[src/rtl/ctrl_resolve_redirect.sv]
// ctrl_resolve_redirect
// Branch-resolution stage behind the control-ALU. It does two things:
//   - Holds the oldest pending misprediction as a redirect request to fetch.
//     Age is measured relative to the ROB head. The request is held until
//     fetch accepts it, a full flush clears it, or an older misprediction
//     replaces it.
//   - Queues resolved conditional-branch outcomes in a small FIFO that feeds
//     the predictor/BTB update port. Pushes that arrive while the FIFO is
//     full are dropped and counted.
// Ports:
//   clk, reset          clock, asynchronous active-high reset
//   exe*_i              resolved control instruction from the control-ALU
//   robHead_i           ROB head index, the reference point for age
//   flush_i             full pipeline flush
//   redirect*_o / redirectReady_i   redirect handshake to fetch
//   upd*_o / updReady_i             predictor-update FIFO head handshake
//   updDropCnt_o        saturating count of dropped updates
module ctrl_resolve_redirect #(
  parameter int unsigned SIZE_PC      = 32,
  parameter int unsigned SIZE_ROB_LOG = 7,
  parameter int unsigned UPD_DEPTH    = 4
) (
  input  logic                    clk,
  input  logic                    reset,
  input  logic                    exeValid_i,
  input  logic [SIZE_PC-1:0]      exePC_i,
  input  logic [SIZE_PC-1:0]      exeNextPC_i,
  input  logic                    exeDirection_i,
  input  logic [7:0]              exeFlags_i,
  input  logic [SIZE_ROB_LOG-1:0] exeRobId_i,
  input  logic [SIZE_ROB_LOG-1:0] robHead_i,
  input  logic                    flush_i,
  output logic                    redirectValid_o,
  output logic [SIZE_PC-1:0]      redirectPC_o,
  output logic [SIZE_ROB_LOG-1:0] redirectRobId_o,
  input  logic                    redirectReady_i,
  output logic                    updValid_o,
  output logic [SIZE_PC-1:0]      updPC_o,
  output logic [SIZE_PC-1:0]      updTarget_o,
  output logic                    updDir_o,
  input  logic                    updReady_i,
  output logic [7:0]              updDropCnt_o
);

  localparam int unsigned PTR_W = $clog2(UPD_DEPTH);
  localparam int unsigned CNT_W = PTR_W + 1;

  typedef struct packed {
    logic [SIZE_PC-1:0] pc;
    logic [SIZE_PC-1:0] target;
    logic               dir;
  } upd_entry_t;

  // Flag bits this stage does not consume.
  logic unused_flags;
  assign unused_flags = ^{exeFlags_i[7:6], exeFlags_i[4:3], exeFlags_i[1]};

  // ---------------------------------------------------------------------------
  // Redirect register
  // ---------------------------------------------------------------------------
  logic                    redir_valid_q;
  logic [SIZE_PC-1:0]      redir_pc_q;
  logic [SIZE_ROB_LOG-1:0] redir_rob_q;

  logic                    cand_c;
  logic                    accept_c;
  logic                    older_c;
  logic                    load_c;
  logic [SIZE_ROB_LOG-1:0] cand_age_c;
  logic [SIZE_ROB_LOG-1:0] held_age_c;

  // Age is the modular distance from the ROB head; the subtraction wraps at
  // the tag width.
  assign cand_age_c = exeRobId_i - robHead_i;
  assign held_age_c = redir_rob_q - robHead_i;

  assign cand_c   = exeValid_i & exeFlags_i[0] & exeFlags_i[5];
  assign accept_c = redir_valid_q & redirectReady_i;
  assign older_c  = cand_age_c < held_age_c;
  assign load_c   = cand_c & (~redir_valid_q | accept_c | older_c);

  // A flush beats a load and an accept. A load beats an accept, so valid
  // stays set across a same-cycle accept plus a new misprediction.
  always_ff @(posedge clk or posedge reset) begin
    if (reset) begin
      redir_valid_q <= 1'b0;
      redir_pc_q    <= '0;
      redir_rob_q   <= '0;
    end else if (flush_i) begin
      redir_valid_q <= 1'b0;
    end else if (load_c) begin
      redir_valid_q <= 1'b1;
      redir_pc_q    <= exeNextPC_i;
      redir_rob_q   <= exeRobId_i;
    end else if (accept_c) begin
      redir_valid_q <= 1'b0;
    end
  end

  assign redirectValid_o = redir_valid_q;
  assign redirectPC_o    = redir_pc_q;
  assign redirectRobId_o = redir_rob_q;

  // ---------------------------------------------------------------------------
  // Predictor-update FIFO
  // ---------------------------------------------------------------------------
  upd_entry_t       mem_q [UPD_DEPTH];
  logic [PTR_W-1:0] wr_ptr_q;
  logic [PTR_W-1:0] rd_ptr_q;
  logic [CNT_W-1:0] cnt_q;
  logic [7:0]       drop_cnt_q;

  logic push_req_c;
  logic pop_c;
  logic full_c;
  logic do_push_c;
  logic drop_c;

  assign push_req_c = exeValid_i & exeFlags_i[2];
  assign pop_c      = (cnt_q != '0) & updReady_i;
  assign full_c     = cnt_q == CNT_W'(UPD_DEPTH);
  // A pop in the same cycle frees the slot a full FIFO needs for the push.
  assign do_push_c  = push_req_c & (~full_c | pop_c);
  assign drop_c     = push_req_c & full_c & ~pop_c;

  // Entry storage is reset so the head outputs read zero out of reset.
  always_ff @(posedge clk or posedge reset) begin
    if (reset) begin
      for (int unsigned i = 0; i < UPD_DEPTH; i++) begin
        mem_q[i] <= '0;
      end
    end else if (do_push_c) begin
      mem_q[wr_ptr_q] <= '{pc: exePC_i, target: exeNextPC_i, dir: exeDirection_i};
    end
  end

  // Pointers wrap naturally because the depth is a power of two.
  always_ff @(posedge clk or posedge reset) begin
    if (reset) begin
      wr_ptr_q   <= '0;
      rd_ptr_q   <= '0;
      cnt_q      <= '0;
      drop_cnt_q <= '0;
    end else begin
      if (do_push_c) begin
        wr_ptr_q <= wr_ptr_q + PTR_W'(1);
      end
      if (pop_c) begin
        rd_ptr_q <= rd_ptr_q + PTR_W'(1);
      end
      if (do_push_c && !pop_c) begin
        cnt_q <= cnt_q + CNT_W'(1);
      end else if (!do_push_c && pop_c) begin
        cnt_q <= cnt_q - CNT_W'(1);
      end
      if (drop_c && (drop_cnt_q != 8'hFF)) begin
        drop_cnt_q <= drop_cnt_q + 8'd1;
      end
    end
  end

  // Head outputs come straight from flops through the read-pointer mux.
  assign updValid_o   = cnt_q != '0;
  assign updPC_o      = mem_q[rd_ptr_q].pc;
  assign updTarget_o  = mem_q[rd_ptr_q].target;
  assign updDir_o     = mem_q[rd_ptr_q].dir;
  assign updDropCnt_o = drop_cnt_q;

endmodule
[config.mk]
export PLATFORM = ihp-sg13g2
export DESIGN_NAME = ctrl_resolve_redirect
export DESIGN_NICKNAME = d
export VERILOG_FILES = /design/src/rtl/ctrl_resolve_redirect.sv
export SDC_FILE = /design/constraint.sdc
export NUM_CORES = 1
export LEC_CHECK = 0
export BUFFER_PORTS_ARGS = -buffer_cell sg13g2_buf_2
export CORE_MARGIN = 22
export CORE_UTILIZATION = 35
export DETAILED_ROUTE_END_ITERATION = 10
export GPL_TIMING_DRIVEN = 0
export PLACE_DENSITY = 0.55
export SLEW_MARGIN = 10
export SYNTH_ARGS = -nofsm -noshare
export SYNTH_HDL_FRONTEND = slang
export SYNTH_SLANG_ARGS = --single-unit
export TNS_END_PERCENT = 1
[constraint.sdc]
create_clock -name clk -period 11.7 [get_ports clk]
set_input_delay 0.585 -clock clk [delete_from_list [all_inputs] [get_ports clk]]
set_output_delay 0.585 -clock clk [all_outputs]
set_load 0.005 [all_outputs]
==> results.py <==
metrics = {
    "run_status": {
        "status": "complete, no violations",
    },
    "floorplan": {
        "fp.coreArea_mm2": 0.0729,
        "die_x_um": 316,
        "rows": 71,
        "die_h_um": 316,
        "ios": 207,
        "start_util_pct": 35.6,
        "nWellTaps": 0,
        "dieArea_mm2": 0.100,
    },
    "yosys": {
        "mappedNetlistNets": 1037,
        "syn-cell-area_mm2": 0.0259,
        "synthCells": 944,
        "ys_dominant_reg_cell": "dfrbpq_1",
        "yosys_warnings": 1,
        "synth_common_cells": "315 x dfrbpq_1, 290 x mux2_1, 65 x mux4_1",
        "synthTopCellsByArea": "dfrbpq_1 59%, mux2_1 20%, mux4_1 9.5%",
        "yosysSeqAreaShare_pct": 59.5,
        "ys_types": 38,
        "syn_avg_cell_area_um2": 27.5,
        "yosysMostFrequentCell": "dfrbpq_1",
        "synth_top_area_share_pct": 59.5,
        "synth_top_cell_by_area": "dfrbpq_1",
        "ys_seq_elements": 315,
    },
    "layout": {
        "drive_gt1_share_pct": 21.3,
        "seqCellArea_mm2": 0.0154,
        "multi_input_area_mm2": 0.00976,
        "syn_to_final_growth_pct": 17.8,
        "antennaDiodeCount": 0,
        "stdcell_area_mm2": 0.0305,
        "nFillCells": 4192,
        "instances_no_fill": 1295,
        "nNetsFinal": 1389,
    },
    "pwr": {
        "p_total_mw": 4.29,
        "power.leakage_nw": 2880,
        "ir_drop_mv": 1.34,
        "cellPowerDensity_mw_per_mm2": 140,
    },
    "sta": {
        "drv_slew": 0,
        "fmax_mhz": 294,
        "min_period_ns": 3.40,
        "slew-limit-headroom_pct": 81.5,
        "skew_ns": 0.00914,
        "hold_ws_ns": 0.295,
        "fin_setup_tns_ns": 0,
        "setup_violations": 0,
        "rsz0062_at_grt": "false",
        "drv_fanout": 0,
        "period_share_pct": 29.1,
        "hold_violations": 0,
        "worst_pin_slew_ns": 0.464,
    },
    "job": {
        "cap_violations": 0,
    },
    "global_routing": {
        "grt_use_total_pct": 7.06,
        "antenna_found_initial": 0,
        "grt_first_pass_wirelength_mm": 79.2,
        "grt_overflow": 0,
        "grt_max_degree": 9,
        "grt_pass1_vias": 10056,
    },
    "cts": {
        "cts_tree": "done",
        "cts_setup_buffers": 0,
        "numCtsBuffers": 49,
        "clk_path_buf_depth": 3,
        "hold_buffers": 0,
        "insertion_delay_ns": 0.32,
        "path_clk_slew_ns": 0.03,
        "cts-resized-gates": 0,
        "cts_max_level": 3,
        "clkSinkCount": 315,
        "cts_root_buffer": "buf_8",
    },
    "drt": {
        "via_count": 8673,
        "drt_iter0_drc": 290,
        "wl_metal3_mm": 25.4,
        "detail-route-antenna-nets": 0,
        "viasPerCell": 6.70,
        "drc_errors": 0,
        "wirelength_mm": 54.0,
        "wl_per_cell_um": 41.7,
        "wl_metal2_mm": 28.3,
        "wl_metal4_um": 257,
        "first_pass_iters": 4,
    },
    "critical_path": {
        "cp-start-kind": "primary input",
        "critical_path_arrival_ns": 3.60,
        "critPathRequiredTime_ns": 11.90,
        "cp_max_fo": 8,
        "worstSetupPathType": "primary input to flip-flop",
        "critPathCaptureType": "flip-flop",
        "reg2reg_slack_ns": 8.39,
    },
    "placed_design": {
        "gp_congestion": 0.513,
        "dpl-instance-area_mm2": 0.0285,
        "dp_hpwl_mm": 41.6,
        "dp_cells": 1245,
        "port_buffers": 194,
    },
    "min_path": {
        "hp-class": "flip-flop to flip-flop",
    },
}
## critical path: stages
cell and delay, ns:
buf_2 0.08, nor2b_2 0.16, o21ai_1 0.15, a221oi_1 0.27
or3_2 0.18, a21oi_2 0.07, o21ai_1 0.18, mux2_2 0.16
a221oi_1 0.07, a221oi_1 0.34, buf_4 0.24, buf_16 0.09
buf_1 0.28, buf_16 0.16, buf_1 0.31, mux2_2 0.25
## layout by cell type, fill, tap and decap left out, drive strengths merged, types with 2 or more instances in the layout
master | Yosys | layout
nand2b | 10 | 10
xor2 | 6 | 6
nand3b | 2 | 2
nor2b | 14 | 14
nand4 | 3 | 3
nor2 | 13 | 13
nand2 | 22 | 22
nor3 | 6 | 6
a221oi | 15 | 15
xnor2 | 15 | 15
buf | 69 | 420
or3 | 4 | 4
a21o | 5 | 5
a22oi | 3 | 3
o21ai | 23 | 23
mux2 | 300 | 300
inv | 19 | 19
a21oi | 12 | 12
mux4 | 65 | 65
or2 | 3 | 3
nand3 | 12 | 12
and3 | 3 | 3
and2 | 3 | 3
dfrbpq | 315 | 315
## kinds of logic after synthesis
kind of cell / share of synthesized area, %
buffers and inverters: 2.87
and+or+nand+nor: 3.39
DFF: 59.5
muxes: 30.6
AOI/OAI and AO/OA: 2.46
xor gates and xnor gates: 1.18
## per-stage QoR
stage | setup slack [ns] | util, %
3_3_place_gp | 3.12 | 38.0
5_1_grt | 7.98 | 41.9
3_5_place_dp | 7.86 | 39.1
2_1_floorplan | 5.60 | -
4_1_cts | 8.20 | 41.9
6_report | 8.30 | 41.9
## sequential cells by signal (all words and copies together), names as in the netlist
register	cells
cnt_q	3
rd_ptr_q	2
redirectRobId_o	7
wr_ptr_q	2
updDropCnt_o	8
redirectPC_o	32
mem_q	260
redirectValid_o	1
## metal layers
layer   global-route usage [%]  up-vias  part of all wire, %
Metal5                       0        -                0.015
Metal4                       0        2                 0.48
Metal3                    11.9       48                   47
Metal2                    16.8     4121                   52
Metal1                       -     4502                    -
## layout make-up
| type | count | share of cell area [%] |
|---|---|---|
| sequential | 315 | 50.5 |
| inverter | 19 | 0.345 |
| multi-input combinational | 541 | 32.0 |
| buffer | 69 | 2.09 |
| clock buffer | 50 | 6.78 |
| timing repair buffer | 301 | 8.30 |
## where the power goes
part           switching (mW)  internal, mW
clock network           0.316         0.564
registers               0.157          2.12
logic                   0.425         0.704
total                   0.899          3.39
## final timing paths
path,from,end,cells after the start
hold / removal,updDropCnt_o[7],updDropCnt_o[7],2
min in group asynchronous,reset,mem_q[91],5
max in group asynchronous,reset,mem_q[134],7
setup reg to reg,redirectRobId_o[1],redirectRobId_o[0],17
hold reg to reg,updDropCnt_o[7],updDropCnt_o[7],2
setup / recovery,robHead_i[0],redirectRobId_o[0],16
Note: power is estimated with default switching activity, not from simulation.
